File: src/rtl/fetch_unit.sv
// Instruction fetch sequencer: owns the PC, captures {pc, instr} into a prefetch FIFO, handles redirect flush.
// Latency: address presented in cycle N appears on out_* in N+1; redirect target appears in N+2.
// Backpressure: out_ready low fills the FIFO in DEPTH cycles, after which the PC holds; fetch_en low only stops new fetches.
//
// Ports: clk/reset (async active-high); fetch_en gates new fetches; imem_addr/imem_instr talk to the
// combinational instruction memory; redirect/redirect_pc load a new PC and flush; out_valid/out_ready/
// out_instr/out_pc are the decode-side handshake; align_err pulses for one cycle on a misaligned redirect.

// Generic FIFO: DEPTH-entry ring buffer with synchronous flush.
// Latency: written word is visible at the head the cycle after the write.
// Backpressure: the writer must only assert wr_vld when !full or when the head is popped in the same cycle.
module fifo #(
    parameter int WIDTH = 64,
    parameter int DEPTH = 2
) (
    input  logic             clk,
    input  logic             rst,
    input  logic             flush,
    input  logic             wr_vld,
    input  logic [WIDTH-1:0] wr_dat,
    input  logic             rd_rdy,
    output logic             rd_vld,
    output logic [WIDTH-1:0] rd_dat,
    output logic             full
);
    localparam int AW = $clog2(DEPTH);
    localparam int CW = AW + 1;

    logic [WIDTH-1:0] mem [DEPTH];
    logic [AW-1:0]    wr_ptr;
    logic [AW-1:0]    rd_ptr;
    logic [CW-1:0]    count;
    logic             pop;

    assign rd_vld = (count != '0);
    assign full   = (count == CW'(DEPTH));
    assign rd_dat = mem[rd_ptr];
    assign pop    = rd_vld & rd_rdy;

    // Flush wins over both push and pop; pointers wrap naturally since DEPTH is a power of two.
    always_ff @(posedge clk or posedge rst) begin
        if (rst) begin
            wr_ptr <= '0;
            rd_ptr <= '0;
            count  <= '0;
        end else if (flush) begin
            wr_ptr <= '0;
            rd_ptr <= '0;
            count  <= '0;
        end else begin
            if (wr_vld) wr_ptr <= wr_ptr + 1'b1;
            if (pop)    rd_ptr <= rd_ptr + 1'b1;
            case ({wr_vld, pop})
                2'b10:   count <= count + 1'b1;
                2'b01:   count <= count - 1'b1;
                default: count <= count;
            endcase
        end
    end

    // Storage is intentionally not reset.
    always_ff @(posedge clk) begin
        if (wr_vld && !flush) mem[wr_ptr] <= wr_dat;
    end
endmodule

module fetch_unit #(
    parameter logic [31:0] RESET_PC = 32'h0000_0000,
    parameter int          DEPTH    = 2
) (
    input  logic        clk,
    input  logic        reset,
    input  logic        fetch_en,
    output logic [31:0] imem_addr,
    input  logic [31:0] imem_instr,
    input  logic        redirect,
    input  logic [31:0] redirect_pc,
    output logic        out_valid,
    input  logic        out_ready,
    output logic [31:0] out_instr,
    output logic [31:0] out_pc,
    output logic        align_err
);
    typedef struct packed {
        logic [31:0] pc;
        logic [31:0] instr;
    } entry_t;

    logic [31:0] pc;
    entry_t      wr_ent;
    entry_t      rd_ent;
    logic        fifo_full;
    logic        pop;
    logic        fetch_vld;

    assign imem_addr = pc;
    assign pop       = out_valid & out_ready;
    // A full FIFO can still take a fetch when the head leaves in the same cycle.
    assign fetch_vld = fetch_en & ~redirect & (~fifo_full | pop);
    assign wr_ent    = '{pc: pc, instr: imem_instr};
    assign out_instr = rd_ent.instr;
    assign out_pc    = rd_ent.pc;

    fifo #(
        .WIDTH ($bits(entry_t)),
        .DEPTH (DEPTH)
    ) u_fifo (
        .clk    (clk),
        .rst    (reset),
        .flush  (redirect),
        .wr_vld (fetch_vld),
        .wr_dat (wr_ent),
        .rd_rdy (out_ready),
        .rd_vld (out_valid),
        .rd_dat (rd_ent),
        .full   (fifo_full)
    );

    // Redirect loads a word-aligned target even while fetch is disabled.
    always_ff @(posedge clk or posedge reset) begin
        if (reset) begin
            pc        <= RESET_PC;
            align_err <= 1'b0;
        end else begin
            align_err <= redirect & (|redirect_pc[1:0]);
            if (redirect)
                pc <= {redirect_pc[31:2], 2'b00};
            else if (fetch_vld)
                pc <= pc + 32'd4;
        end
    end
endmodule

File: config.mk
export PLATFORM = asap7
export DESIGN_NAME = fetch_unit
export DESIGN_NICKNAME = d
export VERILOG_FILES = /design/src/rtl/fetch_unit.sv
export SDC_FILE = /design/constraint.sdc
export NUM_CORES = 1
export LEC_CHECK = 0
export BUFFER_PORTS_ARGS = -buffer_cell BUFx4_ASAP7_75t_R
export CORE_MARGIN = 3
export CORE_UTILIZATION = 25
export CORNER = BC
export CTS_CLUSTER_DIAMETER = 25
export CTS_CLUSTER_SIZE = 16
export DETAILED_ROUTE_END_ITERATION = 6
export GPL_ROUTABILITY_DRIVEN = 1
export PLACE_DENSITY_LB_ADDON = 0.05
export SLEW_MARGIN = 40
export SYNTH_ARGS = -nofsm -noshare
export SYNTH_HDL_FRONTEND = slang
export SYNTH_SLANG_ARGS = --single-unit
File: constraint.sdc
# times in ps, capacitances in fF
create_clock -name clk -period 276 [get_ports clk]
set_input_delay 82.8 -clock clk [delete_from_list [all_inputs] [get_ports clk]]
set_output_delay 82.8 -clock clk [all_outputs]
set_load 0.5 [all_outputs]
# Word-level counts from Yosys, hierarchy flattened
# Memories as Yosys holds them, arrays and structs flattened.
# Cells that the tools add are included.
# totals
regBits	37
ramBits	128
input_bits	69
n_memories	1
out_inout_bits	98
wordCells	38
# memory_table
memory	depth	width	read_ports	rd_clocked_by_memory_dff	wr	line_no	source
u_fifo.mem	2	64	1	0	1	29	logic [WIDTH-1:0] mem [DEPTH];
# classes
eq_ne	3
mux	10
n_reduce_logical	7
add_sub_neg	5
n_bitwise	7
# ops
op	n
$mux W32	2
$add A32 B3 Y32 const B	1
$mux W1	6
$reduce_bool A2 Y1	3
$and A1 B1 Y1	4
$eq A2 B2 Y1 const B	2
$pmux W2 S2	1
$reduce_bool A3 Y1	1
$add A1 B1 Y1 const B	2
$add A2 B1 Y2 const B	1
$eq A2 B1 Y1 const B	1
$mux W2	1
$not A1 Y1	2
$reduce_or A2 Y1	1
$sub A2 B1 Y2 const B	1
$logic_and A1 B1 Y1	1
$logic_not A1 Y1	1
$or A1 B1 Y1	1

# Longest topological paths before layout
# Gate-level depths: netlist of the first run.
# depth
ltp_word	7
mapped_depth	8
mapped_depth_nobuf	5

# Modules after synthesis
# A second synthesis of the first run with hierarchy kept.
# unflattened
cells_unflattened	921
hier_area_um2	120.154
# by_module_without_submodules
mod	seq_area_each_um2	area_each_um2	n_inst	cells_each
fifo	38.841	83.412	1	649
fetch_unit	11.751	36.742	1	272

# Least setup slack after synthesis of the first run
# OpenSTA, ideal clock, no wires.
# synth_path
kind	input port to flip-flop
start	in out_ready
end	mem u_fifo.mem[0][10]
path_slack_ps	26.6
setup_ps	15.2
arrival_ps	234.2
path_buffers	3
cell_stages	8
t_required_ps	260.8
cell_sequence	BUFx3 > NOR2x1 > AOI211x1 > AND2x2 > BUFx2 > BUFx3 > NOR2x1 > AO21x1
# synth_via
elab_chain_len	6
# synth_lines
element	line_no	source
from (decl)	79	input logic out_ready,
$and A1 B1 Y1	97	assign pop = out_valid & out_ready;
$or A1 B1 Y1	99	assign fetch_vld = fetch_en & ~redirect & (~fifo_full | pop);
$and A1 B1 Y1	99	
$logic_and A1 B1 Y1	63	if (wr_vld && !flush) mem[wr_ptr] <= wr_dat;
$mux W1	63	
$mux W1 (implied by the code)	63	
to (decl)	29	
# No other way between the ends.

# Final worst setup path of the first run
# layout_path
start	reg u_fifo.rd_ptr
end	out out_pc[13]
# layout_via
elab_chain_len	1
# layout_lines
element	line_no	source
from (decl)	31	logic [AW-1:0] rd_ptr;
from (signal assigned)	52	if (pop) rd_ptr <= rd_ptr + 1'b1;
$mem_v2 Z2 W64	-	
to (decl)	81	output logic [31:0] out_pc,
# No other way between the ends.

==> results of run 1 <==
==> per-layer routing <==
metal	routed length (um)	track usage
M5	204	0.02487
M4	346	0.03827
M6	0	0
M3	1448	0.09733
M2	1520	0.1252
M7	0	0
==> cells by family after synthesis <==
family,count (synthesis),synth area share
AND/OR/NAND/NOR,272,0.2201
other,2,0.0007889
flip-flops,159,0.4457
buffers and inverters,171,0.08585
AO/OA/AOI/OAI,266,0.2445
XOR/XNOR,2,0.003024
==> stage by stage <==
stage               hold slack [ps]    util  worst slack [ps]
finish                        32.51  0.3347            -17.26
global route                  23.50  0.3347            -31.54
CTS                           27.44  0.3308            -20.51
detailed placement            44.45  0.3022             12.17
global placement              44.47  0.3022             15.10
floorplan                     43.46       -             26.59
==> cell usage after synthesis (all sizes together), types with 2 or more instances <==
cell type  count  share of area
OR3           50          0.040
AO32          12          0.013
AO21          98          0.077
OAI21          5         0.0053
AOI211         2         0.0032
NOR2          46          0.036
NOR3           2         0.0029
NAND2         99          0.078
OR5            3         0.0032
INV          106          0.042
AND2           8         0.0063
BUF           65          0.044
AND5           2         0.0021
DFFHQN       124           0.33
OA21         126           0.12
AO211          3         0.0063
OA211          6         0.0063
AND3          33          0.026
AND4           9         0.0083
OR4           11          0.010
AO221          8          0.011
DFFASRHQN     35           0.12
AO22           5         0.0059
OR2            9         0.0071
==> area by class of cell <==
class                   count  area, um2  area share
clock buffers              30      5.307     0.03631
clock inverters             2     0.1458   0.0009976
inverters                 106      4.651     0.03182
multi-input cells         540      54.31      0.3716
flip-flops and latches    159      49.43      0.3382
well taps                 154      4.491     0.03073
tie cells                  39      1.706     0.01167
repair buffers            211      26.11      0.1787
==> path summary, 6_finish.rpt <==
check                      cells after the start  slack [ps]               end
setup / recovery                               6         -17        out_pc[13]
hold / removal                                 2          33  u_fifo.mem[0][1]
setup reg to reg                               5          35     imem_addr[27]
hold reg to reg                                2          45  u_fifo.mem[1][8]
max in group asynchronous                      3         196     imem_addr[28]
min in group asynchronous                      3          42         align_err
==> where the power goes <==
part / switching (mW) / internal, mW / total [mW]
clock network: 0.344 / 0.525 / 0.868
registers: 0.138 / 1.16 / 1.30
logic: 0.398 / 0.645 / 1.04
==> sequential cells by signal (all words and copies together), names as in the netlist <==
| signal | flops |
|---|---|
| u_fifo.count | 2 |
| imem_addr | 30 |
| align_err | 1 |
| u_fifo.rd_ptr | 1 |
| u_fifo.mem | 124 |
| u_fifo.wr_ptr | 1 |
==> repair_timing <==
item                                    in CTS  in global routing
setup buffers                                6                  0
pin swaps                                   44                 27
cloned                                      11                  2
resized for setup                          157                 40
endpoints found under the setup margin      60                 62
endpoints found under the hold margin        0                  0
==> run_results.csv, run 1 <==
group,metric,value,unit
final_layout,layout.nets,1143,
global_route,grt_pass1_wl,5001,um
routing,firstDrtPassIters,4,
worst_setup_path,startpoint_type,"flip-flop",
placement,dpl_cell_area,132.0,um2
job,cap_viol_max_count,0,
clock_tree,clockBufferDepth,2,
routing,drtIter0Drc,174,
placement,dp_cells,1190,
power_and_ir_drop,ir_drop,0.006126,V
synthesis,syn-cell-area,110.9,um2
die,dieArea,732.3,um2
worst_setup_path,cp_num_buf_inv,4,
timing,fin_crit,293.3,ps
timing,worst_slack,-17.26,ps
global_route,first_global_vias,7668,
timing,final_max_slew_viol_count,0,
final_layout,area_growth_syn_to_layout,31.79,%
timing,skew,6.070,ps
worst_setup_path,path_delay_family,"buffers and inverters",
clock_tree,cts_tree,"done",
final_layout,postLayoutCellArea,146.2,um2
clock_tree,clk_pin_slew,13,ps
timing,setup_viol,62,
timing,fmax,3410,MHz
timing,tightest_slew,106.5,ps
timing,rsz0062_at_grt,"yes",
worst_setup_path,cp_max_fo,8,
power_and_ir_drop,p_per_area,21950,nW/um2
worst_setup_path,cp-end-kind,"output port",
clock_tree,numCtsBuffers,17,
die,die_x,27.06,um
worst_setup_path,critPathMaxStageDelay,43,ps
timing,fin_crit_sh,1.063,
final_layout,diodes,0,
final_layout,final_common_cell,"OA21x2",
routing,wirelength,3520,um
clock_tree,clk_latency,68,ps
routing,vias_per_cell,6.703,
worst_setup_path,arrival,210,ps
synthesis,synthFlopType,"DFFHQNx1",
synthesis,syn_inst,872,
timing,max_slew_margin,0.6671,
outcome,status,"complete, but fails checks",
global_route,grt_overflow_total,0,
routing,drcViolationCount,0,
die,start_util,0.2539,
clock_tree,hold_buffers,0,
power_and_ir_drop,leakage,92.18,nW
worst_setup_path,rr_startpoint,"imem_addr[3]",
worst_setup_path,cp_slowest_cell,"DFFASRHQNx1",
synthesis,yosys_warnings,1,
clock_tree,cts_sinks,159,
routing,antenna_left,0,
worst_setup_path,worst-endpoint-required,193,ps
placement,port_buffers,162,
worst_setup_path,critPathLaunch,"u_fifo.rd_ptr",
global_route,grt_use_total,0.05760,
global_route,grt_start_max_net_pins,36,
power_and_ir_drop,finalPower,3.208,mW
routing,dr_total_vias,8319,
synthesis,synth.distinct_cells,35,
clock_tree,cts-root-buf,"BUFx4",
worst_hold_path,min_from,"imem_instr[1]",
die,rows,77,
worst_setup_path,cp_cell_sequence,"BUFx3 > BUFx12f > BUFx12f > NAND2x2 > OA21x2 > BUFx6f",
die,core,436.7,um2
timing,hold_viol,0,
worst_hold_path,hold_class,"in2reg",
die,dieHeight,27.06,um
final_layout,num-fill-cells,2188,
placement,place_congestion,0.5161,
synthesis,syn_area_per_cell,0.1272,um2
synthesis,ys_seq_area_frac,0.4457,
final_layout,finalNonFillerCells,1241,
final_layout,drive_gt1_frac,0.4066,
synthesis,async_reset_ff_frac,0.2201,
placement,hpwl,2453,um
die,io_pins,167,
timing,final.setup.tns,-705.5,ps
worst_setup_path,cp_common_cell,"BUFx12f",
synthesis,ys_seq_elements,159,
routing,wl_per_cell,2.836,um
clock_tree,ctsHtreeMaxLevel,4,
outcome,violations,"negative setup slack",
final_layout,final_cell_mix,"126 x OA21x2, 124 x DFFHQNx1, 106 x BUFx4, 105 x INVx1, 98 x AO21x1",
worst_setup_path,path_class,"reg2out",
Note: power is estimated with default switching activity, not from simulation.
==> inputs of run 2 (changes only) <==
BUFFER_PORTS_ARGS = -buffer_cell BUFx2_ASAP7_75t_R   (was -buffer_cell BUFx4_ASAP7_75t_R)
CORE_MARGIN = 2.5   (was 3)
==> run_results.csv, run 2 (synthesis gave the netlist of run 1 again) <==
group,metric,value,unit
routing,antenna_left,0,
final_layout,num-fill-cells,2186,
global_route,first_global_vias,7685,
final_layout,area_growth_syn_to_layout,25.78,%
worst_setup_path,startpoint_type,"flip-flop",
final_layout,drive_gt1_frac,0.3989,
power_and_ir_drop,ir_drop,0.007126,V
worst_setup_path,r2r_cells,5,
routing,firstDrtPassIters,4,
global_route,use_m3,0.1104,
die,die_x,26.06,um
global_route,top_usage_layer,"M2",
clock_tree,clk_latency,69,ps
placement,hpwl,2363,um
clock_tree,cts-root-buf,"BUFx4",
timing,final.setup.tns,-611.4,ps
power_and_ir_drop,leakage,83.93,nW
routing,dr_total_vias,8335,
final_layout,layout.nets,1139,
routing,vias_per_cell,6.738,
placement,pre_cts_ws,21.91,ps
placement,dp_cells,1191,
global_route,grt_use_total,0.06068,
clock_tree,clk_pin_slew,13,ps
timing,fmax,3464,MHz
timing,fin_crit,288.7,ps
job,cap_viol_max_count,0,
die,core,436.7,um2
clock_tree,hold_buffers,0,
die,io_pins,167,
outcome,status,"complete, but fails checks",
die,dieArea,679.2,um2
final_layout,largest_register_ffs,124,
die,start_util,0.2539,
clock_tree,cts_tree,"done",
clock_tree,ctsHtreeMaxLevel,4,
placement,port_buffers,162,
worst_setup_path,rrSetupSlack,36,ps
worst_setup_path,arrival,206,ps
worst_setup_path,cp_max_fo,5,
final_layout,final_common_cell,"BUFx2",
die,dieHeight,26.06,um
routing,wl_per_cell,2.777,um
worst_setup_path,path_class,"reg2out",
worst_setup_path,cp-end-kind,"output port",
timing,final_max_slew_viol_count,0,
timing,max_slew_margin,0.6560,
clock_tree,cts_sinks,159,
worst_setup_path,worst-endpoint-required,193,ps
global_route,grt_start_max_net_pins,37,
worst_setup_path,cp_common_cell,"BUFx12f",
worst_hold_path,hold_class,"in2reg",
timing,setup_viol,62,
power_and_ir_drop,finalPower,3.215,mW
final_layout,diodes,0,
global_route,use_m2,0.1311,
routing,drcViolationCount,0,
final_layout,final_cell_mix,"132 x BUFx2, 126 x OA21x2, 124 x DFFHQNx1, 105 x INVx1, 98 x AO21x1",
timing,whs,27.08,ps
worst_setup_path,critPathLaunch,"u_fifo.rd_ptr",
outcome,violations,"negative setup slack",
final_layout,top_register,"u_fifo.mem",
routing,wirelength,3435,um
worst_setup_path,cp_slowest_cell,"DFFASRHQNx1",
worst_hold_path,min_from,"imem_instr[19]",
power_and_ir_drop,p_per_area,23050,nW/um2
worst_setup_path,rr_startpoint,"imem_addr[3]",
worst_setup_path,reg2reg_to,"imem_addr[23]",
worst_setup_path,cp_cell_sequence,"BUFx6f > BUFx12f > BUFx12f > NAND2x2 > OA21x2 > BUFx3",
placement,place_congestion,0.5285,
global_route,grt.m4_usage,0.03285,
timing,hold_viol,0,
timing,worst_slack,-12.70,ps
clock_tree,numCtsBuffers,17,
final_layout,finalNonFillerCells,1237,
clock_tree,clockBufferDepth,2,
timing,skew,4.854,ps
worst_setup_path,critPathMaxStageDelay,42,ps
global_route,grt_pass1_wl,4925,um
timing,rsz0062_at_grt,"yes",
timing,tightest_slew,110.1,ps
worst_hold_path,hold_depth,2,
die,rows,77,
global_route,grt_overflow_total,0,
worst_hold_path,hold_end,"u_fifo.mem[0][19]",
timing,fin_crit_sh,1.046,
routing,drtIter0Drc,161,
## run 2: changes by cell type in the layout (fill, tap and decap cells not counted), sizes merged
cell,delta
INV,+4
BUF,-8
## run 2: per-stage QoR
stage,area [um2],utilization
after floorplan,112.5,-
after global placement,127.2,0.2912
after detailed placement,127.2,0.2912
after CTS,138.1,0.3161
after global routing,139.5,0.3194
final,139.5,0.3194
## run 2: metal layers
layer,routed length (um),vias up
M4,298,107
M5,158,4
M6,0,0
M1,-,3271
M2,1462,4639
M3,1515,314
M7,0,-
## run 2: how the worst max path moves through the flow
stage                   endpoint  slack [ps]  cells past startpoint
2_1_floorplan  u_fifo.mem[0][10]          27                      8
3_3_place_gp   u_fifo.mem[1][19]          23                      7
3_5_place_dp   u_fifo.mem[0][35]          22                      8
4_1_cts               out_pc[28]         -17                      7
5_1_grt             out_instr[6]         -25                      6
6_report              out_pc[14]         -13                      6
## run 2: power by group
group	switching (mW)	internal, mW
Sequential	0.135	1.16
Combinational	0.374	0.516
Clock	0.383	0.649
## run 2: worst max-delay path, delay by kind of cell, from the launching register on
kind | cells | cell delay, ps
flip-flops | 1 | 42
AO/OA/AOI/OAI | 1 | 17
AND/OR/NAND/NOR | 1 | 9
buffers and inverters | 4 | 62
## run 2: repair_timing
| item | CTS | global route |
|---|---|---|
| setup buffers | 4 | 1 |
| hold endpoints to repair | 0 | 0 |
| pin swaps | 20 | 10 |
| endpoints found under the setup margin | 59 | 62 |
| gates cloned | 8 | 2 |
| resized for setup | 76 | 31 |
## run 2: layout make-up
cell class,instances,area [um2],share of cell area
clock inverter,6,0.5395,0.003867
tap,154,4.491,0.03219
sequential,159,49.43,0.3543
inverter,106,4.651,0.03334
clock buffer,26,6.138,0.04401
tie,39,1.706,0.01223
timing repair buffer,207,18.57,0.1332
multi-input combinational,540,53.96,0.3869
